$ cat config.mk
export PLATFORM = ihp-sg13g2
export DESIGN_NAME = imem_loader
export DESIGN_NICKNAME = d
export VERILOG_FILES = /design/src/rtl/imem_loader.sv
export SDC_FILE = /design/constraint.sdc
export NUM_CORES = 1
export LEC_CHECK = 0
export BUFFER_PORTS_ARGS = -buffer_cell sg13g2_buf_2
export CORE_MARGIN = 25
export CORE_UTILIZATION = 55
export DETAILED_ROUTE_END_ITERATION = 10
export PLACE_DENSITY = 0.81
export REMOVE_ABC_BUFFERS = 1
export SKIP_CTS_REPAIR_TIMING = 1
export SYNTH_ARGS = -nofsm -noshare
export SYNTH_HDL_FRONTEND = slang
export SYNTH_SLANG_ARGS = --single-unit
$ cat constraint.sdc
create_clock -name clk -period 1.9 [get_ports clk]
set_input_delay 0.19 -clock clk [delete_from_list [all_inputs] [get_ports clk]]
set_output_delay 0.19 -clock clk [all_outputs]
set_load 0.1 [all_outputs]
$ cat src/rtl/imem_loader.sv
// imem_loader -- streams bytes from an upstream source into instruction memory.
//
// Bytes are packed little-endian into 32-bit words; each completed word is
// written with a one-cycle wr_en strobe at BASE_ADDR + 4*index. The CPU is
// held in reset (cpu_hold) until the whole image has been written.
//
// Optional feature macro: IMEM_LOADER_CHECKSUM_EN
//   When defined, one extra byte follows the image and is compared against
//   the running XOR of all image bytes; a difference sets the sticky err flag.
//   When undefined, no checksum byte is consumed and err is tied low.
//
// Ports:
//   clk, rst         clock (rising edge), asynchronous active-low reset
//   start            one-cycle load request, honoured only in IDLE or DONE
//   word_count       number of words to load, captured with start
//   byte_valid/data  upstream byte stream
//   byte_ready       loader accepts a byte this cycle
//   wr_en/addr/data  instruction-memory write port
//   busy, done       load in progress / sticky completion flag
//   cpu_hold         high in every state except DONE
//   err              sticky checksum-mismatch flag
module imem_loader #(
    parameter logic [31:0] BASE_ADDR = 32'h0000_0000,
    parameter int          CNT_W     = 9
) (
    input  logic             clk,
    input  logic             rst,
    input  logic             start,
    input  logic [CNT_W-1:0] word_count,
    input  logic             byte_valid,
    input  logic [7:0]       byte_data,
    output logic             byte_ready,
    output logic             wr_en,
    output logic [31:0]      wr_addr,
    output logic [31:0]      wr_data,
    output logic             busy,
    output logic             done,
    output logic             cpu_hold,
    output logic             err
);

    typedef enum logic [2:0] {IDLE, RECV, WRITE, CHECK, DONE} state_t;

    localparam logic [CNT_W:0] ONE_EXT = (CNT_W+1)'(1);

    state_t           state, state_nxt;
    logic [CNT_W-1:0] cnt;
    logic [CNT_W-1:0] word_idx;
    logic [1:0]       byte_idx;
    logic [23:0]      lo_bytes;   // first three bytes of the word in flight
    logic             last_word;

    // Extended by one bit so index+1 cannot overflow at the maximum count.
    assign last_word = ({1'b0, word_idx} + ONE_EXT) >= {1'b0, cnt};

    always_ff @(posedge clk or negedge rst) begin
        if (!rst) state <= IDLE;
        else      state <= state_nxt;
    end

    always_comb begin
        state_nxt  = state;
        byte_ready = 1'b0;
        wr_en      = 1'b0;
        busy       = 1'b0;
        done       = 1'b0;
        cpu_hold   = 1'b1;
        case (state)
            IDLE, DONE: begin
                done     = (state == DONE);
                cpu_hold = (state != DONE);
                if (start) state_nxt = (word_count != '0) ? RECV : DONE;
            end
            RECV: begin
                byte_ready = 1'b1;
                busy       = 1'b1;
                if (byte_valid && byte_idx == 2'd3) state_nxt = WRITE;
            end
            WRITE: begin
                wr_en = 1'b1;
                busy  = 1'b1;
                if (!last_word) state_nxt = RECV;
`ifdef IMEM_LOADER_CHECKSUM_EN
                else            state_nxt = CHECK;
`else
                else            state_nxt = DONE;
`endif
            end
            CHECK: begin
                byte_ready = 1'b1;
                busy       = 1'b1;
                if (byte_valid) state_nxt = DONE;
            end
            default: state_nxt = IDLE;
        endcase
    end

    // Address and data are registered as the last byte arrives, so they are
    // stable throughout WRITE and hold their values afterwards.
    always_ff @(posedge clk or negedge rst) begin
        if (!rst) begin
            cnt      <= '0;
            word_idx <= '0;
            byte_idx <= '0;
            lo_bytes <= '0;
            wr_addr  <= '0;
            wr_data  <= '0;
        end else begin
            case (state)
                IDLE, DONE: begin
                    if (start) begin
                        cnt      <= word_count;
                        word_idx <= '0;
                        byte_idx <= '0;
                    end
                end
                RECV: begin
                    if (byte_valid) begin
                        byte_idx <= byte_idx + 2'd1;
                        if (byte_idx == 2'd3) begin
                            wr_data <= {byte_data, lo_bytes};
                            wr_addr <= BASE_ADDR + (32'(word_idx) << 2);
                        end else begin
                            lo_bytes <= {byte_data, lo_bytes[23:8]};
                        end
                    end
                end
                WRITE: begin
                    if (!last_word) word_idx <= word_idx + CNT_W'(1);
                end
                default: ;
            endcase
        end
    end

`ifdef IMEM_LOADER_CHECKSUM_EN
    logic [7:0] csum;
    logic       err_q;

    always_ff @(posedge clk or negedge rst) begin
        if (!rst) begin
            csum  <= '0;
            err_q <= 1'b0;
        end else begin
            case (state)
                IDLE, DONE: if (start) begin
                    csum  <= '0;
                    err_q <= 1'b0;
                end
                RECV:  if (byte_valid) csum  <= csum ^ byte_data;
                CHECK: if (byte_valid) err_q <= (byte_data != csum);
                default: ;
            endcase
        end
    end

    assign err = err_q;
`else
    assign err = 1'b0;
`endif

endmodule

---- Word level (Yosys, flattened, before mapping) ----
Index checks and enable logic that the tools add are counted.
cells by class
  add/subtract/negate cells ............... 3
  $mul .................................... 0
  div/mod/pow operators ................... 0
  $lt $le $gt $ge ......................... 1
  equality and inequality tests ........... 11
  shift-type cells ........................ 0
  mux-type cells .......................... 17
  bitwise gates (word level) .............. 1
  reduce and logical (&&, ||, !) cells .... 14
operator list
  operator              count
  $mux 9                2
  $pmux 9 s2            1
  $mux 3                5
  $reduce_and 3->1      5
  $pmux 3 s4            1
  $add 9x1->10 const B  1
  $ge 10x9->1           1
  $ne 2x2->1 const B    5
  $add 9x1->9 const B   1
  $reduce_bool 9->1     1
  $eq 3x2->1 const B    2
  $mux 1                5
  $mux 2                2
  $pmux 2 s2            1
  $reduce_bool 2->1     2
  $reduce_or 2->1       2
  $eq 3x1->1 const B    1
  $eq 3x3->1 const B    1
  $logic_not 3->1       1
  $ne 3x3->1 const B    1
  $reduce_or 3->1       1
  $add 2x1->2 const B   1
  $eq 2x2->1 const B    1
  $reduce_and 2->1      1
  other kinds (2)       2
word-level totals
  bits in registers ....................... 88
  bits in latches ......................... 0
  bits in writable memories ............... 0
  bits in read-only memories .............. 0
  input port bits ......................... 21
  output and inout bits ................... 70
  logic and storage cells ................. 54
  memories ................................ 0

---- Longest topological paths before layout ----
  depth in word-level cells ............... 4
  gate-level depth with buffers ........... 11

---- Least setup slack after synthesis ----
OpenSTA, ideal clock, no wires.
  path kind ............................... flip-flop to flip-flop
  start ................................... reg state[0]
  end ..................................... reg wr_addr[10]
  arrival time ............................ 1.823 ns
  slack ................................... -0.049 ns
  stages on the path, launching flop included .. 7
  path buffers ............................ 1
  path through ............................ dfrbpq_1 -> inv_1 -> nor2_1 -> nand3_1 -> nor2_1 -> buf_2 -> mux2_1
on the way
  longest elaborated chain between the ends .. 2
ends and longest elaborated chain
  what                        RTL line  RTL
  start: declaration          46        state_t state, state_nxt;
  start signal: assignment    58        else state <= state_nxt;
  $eq 3x1->1                  109       case (state)
  $reduce_and 3->1 (no line)  n/a
  end signal: assignment      122       wr_addr <= BASE_ADDR + (32'(word_idx) << 2);
  end: declaration            34        output logic [31:0] wr_addr,
Every way passes these cells.
A chain may end at the register's enable or synchronous reset.

---- Worst setup path in the final report ----
  start ................................... reg word_idx[1]
  end ..................................... reg word_idx[6]
on the way
  longest elaborated chain between the ends .. 4
  elaborated cells between the ends (all ways) .. 7
  classes of those cells .................. add/sub: 2; order compare: 1; eq/ne: 1; mux: 2; reduce/logical: 1
ends and longest elaborated chain
  what                        RTL line  RTL
  start: declaration          48        logic [CNT_W-1:0] word_idx;
  start signal: assignment    129       if (!last_word) word_idx <= word_idx + CNT_W'(1);
  $add 9x1->10                54        assign last_word = ({1'b0, word_idx} + ONE_EXT) >= {1'b0, cnt};
  $ge 10x9->1                 54
  $ne 2x2->1 (no line)        n/a
  $reduce_and 3->1 (no line)  n/a
Several ways; a longest one is shown, not always the timed one. The select of a mux whose other input is x is not followed.

==> results.json <==
{
  "relSlewSlack_pct": 89.48,
  "min_from": "byte_data[3]",
  "yosysSeqAreaShare_pct": 58.70,
  "hold_viol": 0,
  "synth.avg_cell_area_sq_um": 21.11,
  "clock_latency_ns": 0.33,
  "busiest_layer": "Metal2",
  "final_common_cell": "dfrbpq_1",
  "final_max_slew_viol_count": 0,
  "cts_tree": "done",
  "max_freq_ghz": 0.6011,
  "final_cell_mix": "dfrbpq_1, mux2_1, buf_2, buf_1, tielo",
  "drtIter0Drc": 113,
  "syn_to_final_growth_pct": 15.04,
  "fin_crit_ns": 1.664,
  "hpwl_mm": 10.03,
  "synthFlopType": "dfrbpq_1",
  "rr_endpoint": "word_idx[6]",
  "drive_gt1_share_pct": 18.78,
  "cp-startpoint": "word_idx[1]",
  "rsz0062_at_grt": "false",
  "min_path_cells": 2,
  "end_kind": "flop",
  "drcViolationCount": 0,
  "root_buffer": "buf_4",
  "use_metal2_pct": 16.28,
  "seqPwrFrac_pct": 49.6,
  "finalSetupViolCount": 0,
  "core_sq_mm": 0.01301,
  "power_frac_clock_pct": 14.0,
  "numCtsBuffers": 17,
  "wirelength_mm": 12.50,
  "max_cap_violations": 0,
  "grt_antenna_before_repair": 0,
  "dp_slack_ns": 0.2627,
  "final_net_count": 473,
  "dpl_cell_area_sq_mm": 0.008014,
  "crit_required_ns": 2.12,
  "drt_first_pass_iters": 4,
  "grt-ovfl-total": 0,
  "arrival_ns": 1.88,
  "r2r_slack_ns": 0.24,
  "total_power_mw": 7.817,
  "finalCritPeriodShare_pct": 87.56,
  "violations": "max-fanout violations",
  "skew_ns": 0.003624,
  "cp_max_fo": 8,
  "reg2reg_depth": 10,
  "diodes": 0,
  "worst_slack_ns": 0.2363,
  "grt_pass1_vias": 2958,
  "ys_ff_latch": 88,
  "cts.sinks": 88,
  "rows": 30,
  "yosysWarnings": 1,
  "hp-class": "input pin to flop",
  "initial_core_util_pct": 56.46,
  "clk_pin_slew_worst_paths_ns": 0.04,
  "p_per_area_mw_per_mm2": 925.1,
  "pin_count": 91,
  "grt_util_metal3_pct": 10.24,
  "synth_area_sq_mm": 0.007345,
  "die_w_um": 165.6,
  "grt_start_max_net_pins": 17,
  "drv_fanout": 1,
  "wire_per_inst_um": 27.30,
  "gp_congestion": 0.5418,
  "htreeDepth": 4,
  "grt_use_total_pct": 6.461,
  "die_h_um": 165.6,
  "worst_slew_pin_slew_ns": 0.2638,
  "status": "finished with violations",
  "hold-path-endpoint": "wr_data[27]",
  "use_metal4_pct": 0,
  "finalSetupTns_ns": 0,
  "ant_nets": 0,
  "p_int_mw": 5.087,
  "p_sw_share_pct": 34.92,
  "reg2reg_from": "word_idx[1]",
  "portBuffers": 66,
  "final_cell_area_sq_mm": 0.008450,
  "pwr-share-comb_pct": 36.3,
  "nWellTaps": 0,
  "leakagePower_nw": 340.7,
  "synthCells": 348,
  "grt_pass1_wl_mm": 19.76,
  "drt-vias-per-instance": 5.926,
  "p_switching_mw": 2.730,
  "ctsLongestPathBuffers": 2,
  "cp-start-kind": "flop",
  "dr_total_vias": 2714,
  "synth_cell_types": 31,
  "crit_type": "flop to flop",
  "die_area_sq_mm": 0.02741,
  "peakVddDrop_uv": 10980
}
[Yosys cell counts (2+ instances only)]
master / number / area (sq um)
a21o_1: 10 / 127.0
nand2_1: 17 / 123.4
and2_1: 4 / 36.29
o21ai_1: 14 / 127.0
nor2_1: 9 / 65.32
a221oi_1: 2 / 29.03
mux2_1: 74 / 1343
nand3_1: 10 / 90.72
nand2b_1: 11 / 99.79
buf_8: 2 / 47.17
buf_4: 3 / 43.55
dfrbpq_1: 88 / 4311
buf_1: 29 / 210.5
nand3b_1: 2 / 25.40
nor2b_1: 4 / 36.29
inv_1: 14 / 76.20
buf_2: 7 / 63.50
or2_1: 6 / 54.43
a21oi_1: 18 / 163.3
or3_1: 2 / 25.40
a22oi_1: 8 / 86.79
nand4_1: 5 / 54.43
[area by class of cell]
class                      count  area (sq um)
tie                           24         174.2
clock buffer                  17         391.9
timing repair buffer         103         867.3
inverter                      14         76.20
fill                         612          4560
multi-input combinational    204          2586
clock inverter                 8         43.55
sequential                    88          4311
[routing by layer]
layer / routed length [um] / share of wire, %
Metal4: 167 / 1.3
Metal2: 6860 / 55
Metal5: 0 / 0
Metal3: 5475 / 44
[per-stage QoR]
stage	hold WS (ns)	util [%]	instances
2_1_floorplan	0.2870	-	330
3_3_place_gp	0.3072	61.60	433
3_5_place_dp	0.3086	61.60	433
4_1_cts	0.03740	64.95	458
5_1_grt	0.02581	64.95	458
6_report	0.05560	64.95	458
[state kept, by name, summed over array words and instances (netlist names)]
register and count:
byte_idx 2, cnt 9, lo_bytes 24, state 3
word_idx 9, wr_addr 9, wr_data 32
[worst max-delay path by stage]
stage                             end  slack (ns)  cells after the start
after floorplan           wr_addr[10]       -1.18                      5
after global placement    word_idx[3]        0.31                     10
after detailed placement  word_idx[6]        0.26                     10
after CTS                 word_idx[6]        0.25                     10
after global routing      word_idx[6]        0.09                     10
final                     word_idx[6]        0.24                     10
[critical path: stages, from the launching register on]
cell,delay [ns]
dfrbpq_1,0.24
buf_1,0.16
and4_1,0.26
nand4_1,0.13
a21oi_1,0.10
or3_1,0.11
a21o_1,0.11
a21o_2,0.09
buf_1,0.16
a21oi_1,0.07
a21o_1,0.12
[logic make-up after synthesis]
family | synth area share [%]
other | 0.09882
buffers and inverters | 6.003
flip-flops | 58.70
AND/OR/NAND/NOR | 9.462
AO/OA/AOI/OAI | 7.457
multiplexers | 18.28
[power by group through the flow]
stage	Combinational (mW)	Sequential [mW]	Clock (mW)
final	2.84	3.88	1.10
after global routing	3.01	3.96	1.19
after CTS	2.86	3.89	1.12
after floorplan	1.20	4.96	0
after detailed placement	2.86	3.91	0
after global placement	2.82	3.88	0
(Power assumes the default switching activity.)
